--- src/rtl/seq_player.sv ---
// Sequence player: looks up a sequence's ROM start address in the tag RAM, then
// walks ROM words onto LEDR, one word per step_en, until the end-of-sequence marker.
//
// state   | meaning
// IDLE    | no playback; waiting for seq_load
// TAG_REQ | tag RAM address presented, waiting out read latency
// TAG_CHK | tag word valid: check valid bit, load ROM start address
// FETCH   | ROM address presented, waiting out read latency
// LATCH   | capture LED field and end marker from the ROM word
// HOLD    | word on display, waiting for step_en
module seq_player #(
    parameter int ADDR_W = 10,
    parameter int DATA_W = 16,
    parameter int TAG_AW = 7,
    parameter int SEQ_W  = 6,
    parameter int LED_W  = 10
) (
    input  logic              CLK_50,
    input  logic              reset,
    input  logic              step_en,
    input  logic              seq_load,
    input  logic [SEQ_W-1:0]  seq_sel,
    output logic [TAG_AW-1:0] tag_rdaddr,
    input  logic [31:0]       tag_data,
    output logic [ADDR_W-1:0] rom_addr,
    input  logic [DATA_W-1:0] rom_data,
    output logic [LED_W-1:0]  LEDR,
    output logic              playing,
    output logic              seq_done,
    output logic              err
);

    typedef enum logic [2:0] {
        S_IDLE    = 3'd0,
        S_TAG_REQ = 3'd1,
        S_TAG_CHK = 3'd2,
        S_FETCH   = 3'd3,
        S_LATCH   = 3'd4,
        S_HOLD    = 3'd5
    } state_t;

    state_t              state_q, state_d;
    logic [TAG_AW-1:0]   tag_rdaddr_q, tag_rdaddr_d;
    logic [ADDR_W-1:0]   rom_addr_q, rom_addr_d;
    logic [LED_W-1:0]    ledr_q, ledr_d;
    logic                last_q, last_d;
    logic                seq_done_q, seq_done_d;
    logic                err_q, err_d;

    logic                tag_valid;
    logic                rom_is_last;
    logic                addr_at_top;
    logic                unused_bits;

    assign tag_valid   = tag_data[31];
    assign rom_is_last = (rom_data[1:0] == 2'b11);
    assign addr_at_top = (rom_addr_q == {ADDR_W{1'b1}});

    // Tag bits between the start address and the valid flag, and ROM bits
    // between the LED field and the marker, carry nothing for this block.
    assign unused_bits = ^{tag_data[30:ADDR_W], rom_data[DATA_W-LED_W-1:2]};

    always_ff @(posedge CLK_50 or posedge reset) begin
        if (reset) begin
            state_q      <= S_IDLE;
            tag_rdaddr_q <= '0;
            rom_addr_q   <= '0;
            ledr_q       <= '0;
            last_q       <= 1'b0;
            seq_done_q   <= 1'b0;
            err_q        <= 1'b0;
        end else begin
            state_q      <= state_d;
            tag_rdaddr_q <= tag_rdaddr_d;
            rom_addr_q   <= rom_addr_d;
            ledr_q       <= ledr_d;
            last_q       <= last_d;
            seq_done_q   <= seq_done_d;
            err_q        <= err_d;
        end
    end

    // seq_load restarts from any state and takes priority over step_en.
    always_comb begin
        state_d = state_q;
        if (seq_load) begin
            state_d = S_TAG_REQ;
        end else begin
            case (state_q)
                S_IDLE:    state_d = S_IDLE;
                S_TAG_REQ: state_d = S_TAG_CHK;
                S_TAG_CHK: state_d = tag_valid ? S_FETCH : S_IDLE;
                S_FETCH:   state_d = S_LATCH;
                S_LATCH:   state_d = S_HOLD;
                S_HOLD: begin
                    if (step_en) begin
                        state_d = (last_q || addr_at_top) ? S_IDLE : S_FETCH;
                    end
                end
                default:   state_d = S_IDLE;
            endcase
        end
    end

    always_comb begin
        tag_rdaddr_d = tag_rdaddr_q;
        rom_addr_d   = rom_addr_q;
        ledr_d       = ledr_q;
        last_d       = last_q;
        seq_done_d   = 1'b0;
        err_d        = err_q;
        if (seq_load) begin
            tag_rdaddr_d = {{(TAG_AW-SEQ_W){1'b0}}, seq_sel};
            err_d        = 1'b0;
        end else begin
            case (state_q)
                S_TAG_CHK: begin
                    if (tag_valid) begin
                        rom_addr_d = tag_data[ADDR_W-1:0];
                    end else begin
                        err_d = 1'b1;
                    end
                end
                S_LATCH: begin
                    ledr_d = rom_data[DATA_W-1 -: LED_W];
                    last_d = rom_is_last;
                end
                S_HOLD: begin
                    if (step_en) begin
                        if (last_q) begin
                            seq_done_d = 1'b1;
                            ledr_d     = '0;
                        end else if (addr_at_top) begin
                            // Running off the top of the ROM is a fault, never a wrap.
                            err_d  = 1'b1;
                            ledr_d = '0;
                        end else begin
                            rom_addr_d = rom_addr_q + ADDR_W'(1);
                        end
                    end
                end
                default: begin
                end
            endcase
        end
    end

    assign tag_rdaddr = tag_rdaddr_q;
    assign rom_addr   = rom_addr_q;
    assign LEDR       = ledr_q;
    assign playing    = (state_q != S_IDLE);
    assign seq_done   = seq_done_q;
    assign err        = err_q;

endmodule

--- config.mk ---
export PLATFORM = asap7
export DESIGN_NAME = seq_player
export DESIGN_NICKNAME = d
export VERILOG_FILES = /design/src/rtl/seq_player.sv
export SDC_FILE = /design/constraint.sdc
export NUM_CORES = 1
export LEC_CHECK = 0
export BUFFER_PORTS_ARGS = -buffer_cell BUFx2_ASAP7_75t_R
export CORE_MARGIN = 1.2
export CORE_UTILIZATION = 40
export CORNER = TC
export CTS_BUF_LIST = BUFx8_ASAP7_75t_R
export CTS_CLUSTER_DIAMETER = 8
export CTS_CLUSTER_SIZE = 40
export DETAILED_ROUTE_END_ITERATION = 6
export GPL_TIMING_DRIVEN = 0
export PLACE_DENSITY = 0.72
export SLEW_MARGIN = 20
export SYNTH_ARGS = -nofsm -noshare
export SYNTH_HDL_FRONTEND = slang
export SYNTH_SLANG_ARGS = --single-unit
--- constraint.sdc ---
# times in ps, capacitances in fF
create_clock -name CLK_50 -period 675 [get_ports CLK_50]
set_input_delay 33.75 -clock CLK_50 [delete_from_list [all_inputs] [get_ports CLK_50]]
set_output_delay 33.75 -clock CLK_50 [all_outputs]
set_load 2 [all_outputs]
==> results.toml, run 1 <==
[clocking]
cts_root_buf = "BUFx8"
cts_setup_buffers = 0
cts_repair_resize_count = 0
cts.path.max_buffers = 2
htreeDepth = 2
cts_sinks = 32
cts_tree = "done"
cts_hold_buf = 0
clkSlewWorstSetupHoldPaths_ps = 14
insertion_delay_ps = 47
numCtsBuffers = 5

[detailed_routing]
ant_nets = 0
dr.pass1.iters = 3
dr.first_iter.drc_count = 27
post-route-drc-count = 0
routed_wl_um = 536
wl_m4_um = 43
wl_m2_um = 198
wl_m3_um = 244
vias_per_cell = 5.842
wire_per_inst_um = 1.536
vias = 2039

[global_route]
gr-total-overflow = 0
grtUsageTotal = 0.06223
grt_max_degree = 33
grt_first_pass_wirelength_um = 876
grt_pass1_vias = 1946

[sta]
setup_violations = 0
tightest_slew_ps = 140.3
max_freq_mhz = 3021
period_needed_ps = 331.0
fin_skew_ps = 2.224
tns_ps = 0
period_share = 0.4903
drv_slew = 0
finalHoldViolCount = 0
setup_slack_ps = 344.0
relSlewSlack = 0.5617
rsz0062_at_grt = "false"

[final_layout]
utilization = 0.5522
drive_gt1_frac = 0.3505
area_growth_pct = 33.45
fillers = 373
final_nets = 348
n_antenna_cell = 0

[pwr]
seq_power_share = 0.404
p_clk_frac = 0.231
vdd_drop_max_mv = 1.325
pwr-share-comb = 0.365
p_sw_w = 0.00007419
p_sw_frac = 0.3577
p_int_w = 0.0001332
leakagePower_nw = 23.14
p_per_area_mw_per_mm2 = 6044

[yosys]
synth_compound_area_frac = 0.2370
synth_comb_area_leader = "compound AO/OA/AOI/OAI gates"
synthAdderAreaFrac = 0
yosys_warnings = 1
syn_area_um2 = 25.72
yosys.area_share.simple = 0.1803
ys_seq_elements = 32
ys_seq_area_frac = 0.4717
postSynthAreaPerCell_um2 = 0.1347
ys_types = 26
synthCells = 191
synth_xor_area_frac = 0

[worst_setup_path]
worstPathMaxFanout = 10
crit_arrival_ps = 373
path_buf_inv = 1
path_delay_family = "simple AND/OR/NAND/NOR gates"
worstSetupPathType = "reg2reg"
cpPeakStageDelay_ps = 83
cp-end-kind = "flop"
crit_required_ps = 717
crit_path_top_delay_cell = "DFFASRHQNx1"
worstPathCellList = "OR4x1 -> BUFx6f -> OR4x1 -> AND3x2 -> OR4x2 -> AO32x1"
cp_common_cell = "OR4x1"
start_kind = "flop"

[place]
port_buffers = 61
place_worst_setup_slack_ps = 347.3
hpwl_um = 416.4
gp_congestion = 0.5364

[floorplan]
dieHeight_um = 10.42
die_x_um = 10.42
start_util = 0.4138
rows = 29
die-area_um2 = 108.5
core_area_um2 = 62.15
ios = 88

[hold_path]
min_path_type = "in2reg"

[status]
status = "finished, final reports clean"

[run]
maxCapViolCount = 0
-- per-layer routing --
layer,part of all wire,up-vias,track usage
M1,-,806,-
M2,0.37,1068,0.1325
M3,0.46,116,0.1136
M4,0.080,49,0.02169
M5,0.093,0,0.04005
M6,0,0,0
M7,0,-,0
-- sequential cells by signal, summed over array words and instances (netlist names) --
name,flops
rom_addr,10
state_q,3
err,1
seq_done,1
tag_rdaddr,6
last_q,1
LEDR,10
-- path summary, 6_finish.rpt --
| check | startpoint | cells past startpoint | slack (ps) | to |
|---|---|---|---|---|
| worst max-delay path | rom_addr[0] | 6 | 344 | LEDR[3] |
| min in group asynchronous | reset | 2 | 17 | seq_done |
| worst max register to register | rom_addr[0] | 6 | 344 | LEDR[3] |
| max in group asynchronous | reset | 2 | 626 | rom_addr[6] |
| worst min register to register | rom_addr[9] | 1 | 65 | rom_addr[9] |
| worst min-delay path | rom_data[0] | 3 | 7 | last_q |
-- cell usage in the layout (no fill, tap or decap), types with 2 or more instances in the layout --
| cell | synthesis | layout |
|---|---|---|
| OAI22x1 | 2 | 2 |
| AO21x1 | 12 | 12 |
| NAND2x1 | 16 | 16 |
| INVx1 | 40 | 39 |
| INVx2 | 0 | 2 |
| BUFx8 | 0 | 5 |
| NOR2x1 | 2 | 2 |
| TIEHIx1 | 1 | 32 |
| OR4x2 | 2 | 2 |
| AND4x1 | 2 | 2 |
| AND3x1 | 9 | 9 |
| OA21x2 | 13 | 13 |
| AO32x1 | 10 | 10 |
| OAI21x1 | 3 | 3 |
| BUFx2 | 12 | 73 |
| DFFASRHQNx1 | 32 | 32 |
| AOI21x1 | 9 | 9 |
| OR4x1 | 6 | 6 |
| OR3x1 | 11 | 11 |
-- logic make-up after synthesis --
logic type,count (synthesis)
flops,32
buf+inv,53
other cells,2
simple gates,50
compound gates,54
-- cell usage after synthesis, drive strengths merged --
cell type | number | area (µm²)
AND3 | 10 | 0.8894
AND4 | 2 | 0.2041
AO21 | 12 | 1.050
AO221 | 1 | 0.1458
AO31 | 1 | 0.2333
AO32 | 10 | 1.166
AOI21 | 9 | 1.050
AOI22 | 1 | 0.1458
BUF | 13 | 1.021
DFFASRHQN | 32 | 12.13
INV | 40 | 1.750
NAND2 | 16 | 1.400
NOR2 | 2 | 0.1750
NOR3 | 1 | 0.1604
OA21 | 13 | 1.327
OA211 | 1 | 0.1166
OA31 | 1 | 0.2187
OAI21 | 3 | 0.3499
OAI22 | 2 | 0.2916
OR3 | 11 | 0.9623
OR4 | 8 | 0.8456
TIEHI | 1 | 0.04374
TIELO | 1 | 0.04374
-- layout make-up --
class,instances,area (µm²),share of cell area
inverter,40,1.764,0.05140
buffer,13,1.021,0.02974
clock buffer,5,0.8748,0.02549
tap,58,1.691,0.04928
tie,33,1.443,0.04206
multi-input combinational,104,10.73,0.3127
timing repair buffer,61,4.447,0.1296
clock inverter,3,0.2187,0.006372
sequential,32,12.13,0.3534
-- power groups by stage --
stage	registers (W)	logic [W]	clock network (W)
finish	0.0000838	0.0000757	0.0000479
global route	0.0000852	0.0000804	0.0000508
CTS	0.0000839	0.0000767	0.0000490
detailed placement	0.0000850	0.0000766	0
global placement	0.0000848	0.0000758	0
floorplan	0.0000831	0.0000528	0
-- metrics by stage --
stage | cell area, µm² | cells | hold WS, ps | power, W
after floorplan | 27.08 | 222 | 40.39 | 0.0001359
after global placement | 33.21 | 341 | 58.68 | 0.0001606
after detailed placement | 33.23 | 341 | 58.96 | 0.0001615
after CTS | 34.32 | 349 | 7.176 | 0.0002096
after global routing | 34.32 | 349 | 6.322 | 0.0002164
final | 34.32 | 349 | 7.476 | 0.0002074
-- worst min-delay path, stage by stage --
cell and delay, ps:
BUFx2 16, AOI21x1 10, AOI21x1 8
(Power assumes the default switching activity.)
==> run 2: changes to the inputs <==
--- a/config.mk
+++ b/config.mk
@@ -14,7 +14,7 @@
 export CTS_CLUSTER_SIZE = 40
 export DETAILED_ROUTE_END_ITERATION = 6
 export GPL_TIMING_DRIVEN = 0
-export PLACE_DENSITY = 0.72
+export PLACE_DENSITY = 0.75
 export SLEW_MARGIN = 20
 export SYNTH_ARGS = -nofsm -noshare
 export SYNTH_HDL_FRONTEND = slang
==> constraint.sdc (replaced) <==
# times in ps, capacitances in fF
create_clock -name CLK_50 -period 275 [get_ports CLK_50]
set_input_delay 13.75 -clock CLK_50 [delete_from_list [all_inputs] [get_ports CLK_50]]
set_output_delay 13.75 -clock CLK_50 [all_outputs]
set_load 2 [all_outputs]
==> results.toml, run 2 (same netlist as run 1, synthesis figures left out) <==
[floorplan]
core_area_um2 = 62.15
ios = 88
rows = 29
dieHeight_um = 10.42
die-area_um2 = 108.5
start_util = 0.4138
die_x_um = 10.42

[place]
hpwl_um = 428.6
place_area_um2 = 33.37
place_worst_setup_slack_ps = -53.11
place_inst = 341
gp_congestion = 0.5362
port_buffers = 61

[hold_path]
hold_end = "last_q"
hold_depth = 4
min_path_type = "in2reg"
hp-start = "rom_data[1]"

[worst_setup_path]
worstPathCellList = "OR4x1 -> BUFx6f -> OR4x1 -> AND3x4 -> OR4x2 -> AO32x1"
crit_required_ps = 316
cpPeakStageDelay_ps = 63
cp-end-kind = "flop"
reg2reg_to = "LEDR[3]"
path_buf_inv = 1
r2r_start = "rom_addr[0]"
crit_cells = 6
cp_common_cell = "OR4x1"
crit_arrival_ps = 334
r2r_slack_ps = -18
worstPathMaxFanout = 7
path_delay_family = "simple AND/OR/NAND/NOR gates"
crit_path_top_delay_cell = "DFFASRHQNx1"
worstSetupPathType = "reg2reg"
ff2ff_path_depth = 6
start_kind = "flop"

[sta]
finalHoldViolCount = 0
relSlewSlack = 0.5690
period_needed_ps = 293.0
worst_hold_slack_ps = 3.374
fin_skew_ps = 2.160
tightest_slew_ps = 137.9
setup_violations = 13
setup_slack_ps = -18.00
rsz0062_at_grt = "true"
period_share = 1.065
max_freq_mhz = 3413
drv_slew = 0

[global_route]
grtUsageTotal = 0.06795
grt_pass1_vias = 2152
gr-total-overflow = 0
grt_max_degree = 33
grt_first_pass_wirelength_um = 948

[clocking]
cts_root_buf = "BUFx8"
cts_tree = "done"
insertion_delay_ps = 47
clkSlewWorstSetupHoldPaths_ps = 14
numCtsBuffers = 5
htreeDepth = 2
cts_sinks = 32
cts.path.max_buffers = 2

[status]
status = "complete, but fails checks"
violations = "setup timing"

[run]
maxCapViolCount = 0

[final_layout]
final_cell_mix = "BUFx2 (88), INVx1 (37), DFFASRHQNx1 (32), TIEHIx1 (32), BUFx3 (19)"
final_cell_area_um2 = 37.97
drive_gt1_frac = 0.4316
fillers = 352
final_common_cell = "BUFx2"
n_antenna_cell = 0
final_nets = 386
area_growth_pct = 47.62
finalNonFillerCells = 387

[pwr]
p_sw_frac = 0.3377
p_int_w = 0.0003739
vdd_drop_max_mv = 3.731
p_sw_w = 0.0001907
pwr-share-comb = 0.409
leakagePower_nw = 28.66
p_clk_frac = 0.243
p_per_area_mw_per_mm2 = 14870
seq_power_share = 0.349

[detailed_routing]
dr.first_iter.drc_count = 25
post-route-drc-count = 0
ant_nets = 0
wire_per_inst_um = 1.545
dr.pass1.iters = 3
vias_per_cell = 5.902
vias = 2284
routed_wl_um = 598
-- run 2: changes by cell type in the layout (fill, tap and decap cells not counted), sizes merged --
cell | before | now
INV | 43 | 41
OR4 | 8 | 9
BUF | 79 | 118
-- run 2: layer usage --
| layer | up-vias | routed length, µm | GRT usage |
|---|---|---|---|
| M1 | 885 | - | - |
| M2 | 1210 | 221 | 0.1415 |
| M3 | 140 | 281 | 0.1333 |
| M4 | 49 | 45 | 0.01985 |
| M5 | 0 | 50 | 0.03890 |
| M6 | 0 | 0 | 0 |
| M7 | - | 0 | 0 |
-- run 2: timing repair --
action	in CTS	in global routing
endpoints found under the setup margin	22	20
endpoints found under the hold margin	28	0
gates cloned	2	1
pin swaps	3	14
hold buffers	22	0
setup buffers	6	7
gates resized for setup	6	6
-- run 2: worst max path at each step --
stage	from	to	slack, ps
6_report	rom_addr[0]	LEDR[3]	-18
5_1_grt	rom_addr[0]	LEDR[3]	-26
4_1_cts	rom_addr[0]	LEDR[3]	-20
3_5_place_dp	rom_addr[0]	LEDR[3]	-53
3_3_place_gp	rom_addr[0]	LEDR[3]	-47
2_1_floorplan	rom_addr[0]	LEDR[0]	-31
-- run 2: power by group through the flow --
stage | clock, W | sequential (W) | combinational, W
3_3_place_gp | 0 | 0.000208 | 0.000186
3_5_place_dp | 0 | 0.000209 | 0.000188
4_1_cts | 0.000138 | 0.000196 | 0.000223
5_1_grt | 0.000143 | 0.000199 | 0.000243
6_report | 0.000137 | 0.000197 | 0.000231
2_1_floorplan | 0 | 0.000204 | 0.000130
-- run 2: area by class of cell --
class / instances / area (µm²) / share of cell area
Inverter: 40 / 1.793 / 0.04724
Clock inverter: 1 / 0.07290 / 0.001920
Tie cell: 33 / 1.443 / 0.03802
Multi-Input combinational cell: 105 / 10.95 / 0.2884
Buffer: 13 / 1.298 / 0.03418
Sequential cell: 32 / 12.13 / 0.3195
Tap cell: 58 / 1.691 / 0.04455
Clock buffer: 7 / 1.225 / 0.03226
Timing Repair Buffer: 98 / 7.363 / 0.1939
-- run 2: through the flow --
| stage | util | setup TNS, ps | power (W) |
|---|---|---|---|
| final | 0.6108 | -166.1 | 0.0005646 |
| after global routing | 0.6108 | -290.4 | 0.0005859 |
| after CTS | 0.5963 | -174.5 | 0.0005577 |
| after detailed placement | 0.5369 | -754.7 | 0.0003977 |
| after global placement | 0.5367 | -654.8 | 0.0003945 |
| after floorplan | - | -350.9 | 0.0003340 |
-- run 2: worst register-to-register path: stages, from the launching register on --
cell,delay (ps)
DFFASRHQNx1,63
OR4x1,44
BUFx6f,22
OR4x1,45
AND3x4,32
OR4x2,47
AO32x1,36
==> run 3: changes to the inputs <==
--- a/config.mk
+++ b/config.mk
@@ -7,14 +7,14 @@
 export LEC_CHECK = 0
 export BUFFER_PORTS_ARGS = -buffer_cell BUFx2_ASAP7_75t_R
 export CORE_MARGIN = 1.2
-export CORE_UTILIZATION = 40
+export CORE_UTILIZATION = 45
 export CORNER = TC
 export CTS_BUF_LIST = BUFx8_ASAP7_75t_R
 export CTS_CLUSTER_DIAMETER = 8
 export CTS_CLUSTER_SIZE = 40
 export DETAILED_ROUTE_END_ITERATION = 6
 export GPL_TIMING_DRIVEN = 0
-export PLACE_DENSITY = 0.75
+export PLACE_DENSITY = 0.82
 export SLEW_MARGIN = 20
 export SYNTH_ARGS = -nofsm -noshare
 export SYNTH_HDL_FRONTEND = slang
==> results.toml, run 3 (same netlist as run 1, synthesis figures left out) <==
[clocking]
clkSlewWorstSetupHoldPaths_ps = 15
htreeDepth = 2
cts_root_buf = "BUFx8"
cts_tree = "done"
cts.path.max_buffers = 2
cts_sinks = 32
numCtsBuffers = 5
insertion_delay_ps = 47

[detailed_routing]
wl_m4_um = 50
vias = 2331
post-route-drc-count = 0
dr.pass1.iters = 2
routed_wl_um = 601
dr.first_iter.drc_count = 82
wl_m2_um = 202
vias_per_cell = 6.102
ant_nets = 0
wl_m3_um = 304
wire_per_inst_um = 1.573

[pwr]
p_clk_frac = 0.216
p_per_area_mw_per_mm2 = 14610
vdd_drop_max_mv = 3.380
leakagePower_nw = 28.00
p_sw_w = 0.0001956
p_sw_frac = 0.3567
pwr-share-comb = 0.427
finalPower_w = 0.0005483
seq_power_share = 0.357
p_int_w = 0.0003527

[final_layout]
area_growth_pct = 45.92
n_antenna_cell = 0
final_common_cell = "BUFx2"
finalNonFillerCells = 382
final_nets = 385
utilization = 0.6859
drive_gt1_frac = 0.4268
final_cell_mix = "BUFx2 (91), INVx1 (38), DFFASRHQNx1 (32), TIEHIx1 (32), NAND2x1 (16)"

[status]
violations = "setup timing"
status = "complete, but fails checks"

[floorplan]
die_x_um = 9.960
ios = 88
start_util = 0.4700
dieHeight_um = 9.960
die-area_um2 = 99.20
rows = 27
core_area_um2 = 54.72

[place]
port_buffers = 61
gp_congestion = 0.5346
place_worst_setup_slack_ps = -47.55
place_inst = 337
hpwl_um = 412.4

[global_route]
gr-total-overflow = 0
grt_pass1_vias = 2120
grt_max_degree = 33
grt_first_pass_wirelength_um = 954
grtUsageTotal = 0.07433

[sta]
setup_slack_ps = -18.94
rsz0062_at_grt = "true"
period_needed_ps = 293.9
tightest_slew_ps = 138.1
period_share = 1.069
drv_slew = 0
setup_violations = 20
max_freq_mhz = 3402
tns_ps = -240.1
finalHoldViolCount = 0
relSlewSlack = 0.5686
fin_skew_ps = 2.029

[worst_setup_path]
worstSetupPathType = "reg2reg"
crit_arrival_ps = 335
crit_required_ps = 316
worstPathMaxFanout = 5
cp-end-kind = "flop"
start_kind = "flop"

[hold_path]
min_path_type = "in2reg"

[run]
maxCapViolCount = 0
[run 3: cell types whose count changed in the layout (fill, tap and decap cells not counted), sizes merged]
cell and delta:
BUF -3, INV +2
[run 3: timing repair]
action	CTS	global route
hold buffers	22	0
pin swaps	2	10
endpoints found under the hold margin	42	0
cloned	2	0
setup buffers	7	6
endpoints found under the setup margin	22	21
gates resized for setup	5	2
[run 3: worst paths after layout]
kind,end,slack (ps),cells past startpoint,startpoint
setup / recovery,LEDR[7],-19,6,rom_addr[2]
hold / removal,last_q,2,4,rom_data[1]
setup reg to reg,LEDR[7],-19,6,rom_addr[2]
hold reg to reg,rom_addr[9],65,1,rom_addr[9]
max in group asynchronous,rom_addr[2],232,3,reset
min in group asynchronous,LEDR[0],15,3,reset
[run 3: stage by stage]
| step | cell area, µm² | hold slack (ps) |
|---|---|---|
| CTS | 36.81 | 2.143 |
| global route | 37.53 | 4.363 |
| finish | 37.53 | 2.173 |
| global placement | 33.24 | 38.53 |
| detailed placement | 33.26 | 39.09 |
| floorplan | 27.22 | 20.39 |
[run 3: worst max-delay path, cell delays in order (launching register included)]
cell and delay (ps):
DFFASRHQNx1 61, OR4x1 44, BUFx6f 22, OR4x1 44, AND3x4 32, OR4x2 48
AO32x1 36
[run 3: final cells by class]
| cell class | instances | area [µm²] |
|---|---|---|
| plain buffers | 13 | 1.225 |
| flip-flops and latches | 32 | 12.13 |
| multi-input cells | 105 | 10.95 |
| clock buffers | 5 | 0.8748 |
| tie cells | 33 | 1.443 |
| well taps | 54 | 1.575 |
| fillers | 305 | 17.19 |
| repair buffers | 97 | 7.334 |
| clock inverters | 3 | 0.2187 |
| inverters | 40 | 1.779 |
[run 3: layer usage]
layer / track usage / part of all wire / vias to the layer above
M7: 0 / 0 / -
M6: 0 / 0 / 0
M5: 0.03734 / 0.072 / 0
M4: 0.02042 / 0.083 / 50
M3: 0.1524 / 0.51 / 161
M2: 0.1523 / 0.34 / 1237
M1: - / - / 883
[run 3: power groups by stage]
| stage | registers [W] | logic (W) | clock network (W) |
|---|---|---|---|
| finish | 0.000196 | 0.000234 | 0.000118 |
| CTS | 0.000195 | 0.000226 | 0.000120 |
| detailed placement | 0.000208 | 0.000188 | 0 |
| floorplan | 0.000204 | 0.000130 | 0 |
| global placement | 0.000208 | 0.000186 | 0 |
| global route | 0.000198 | 0.000246 | 0.000124 |
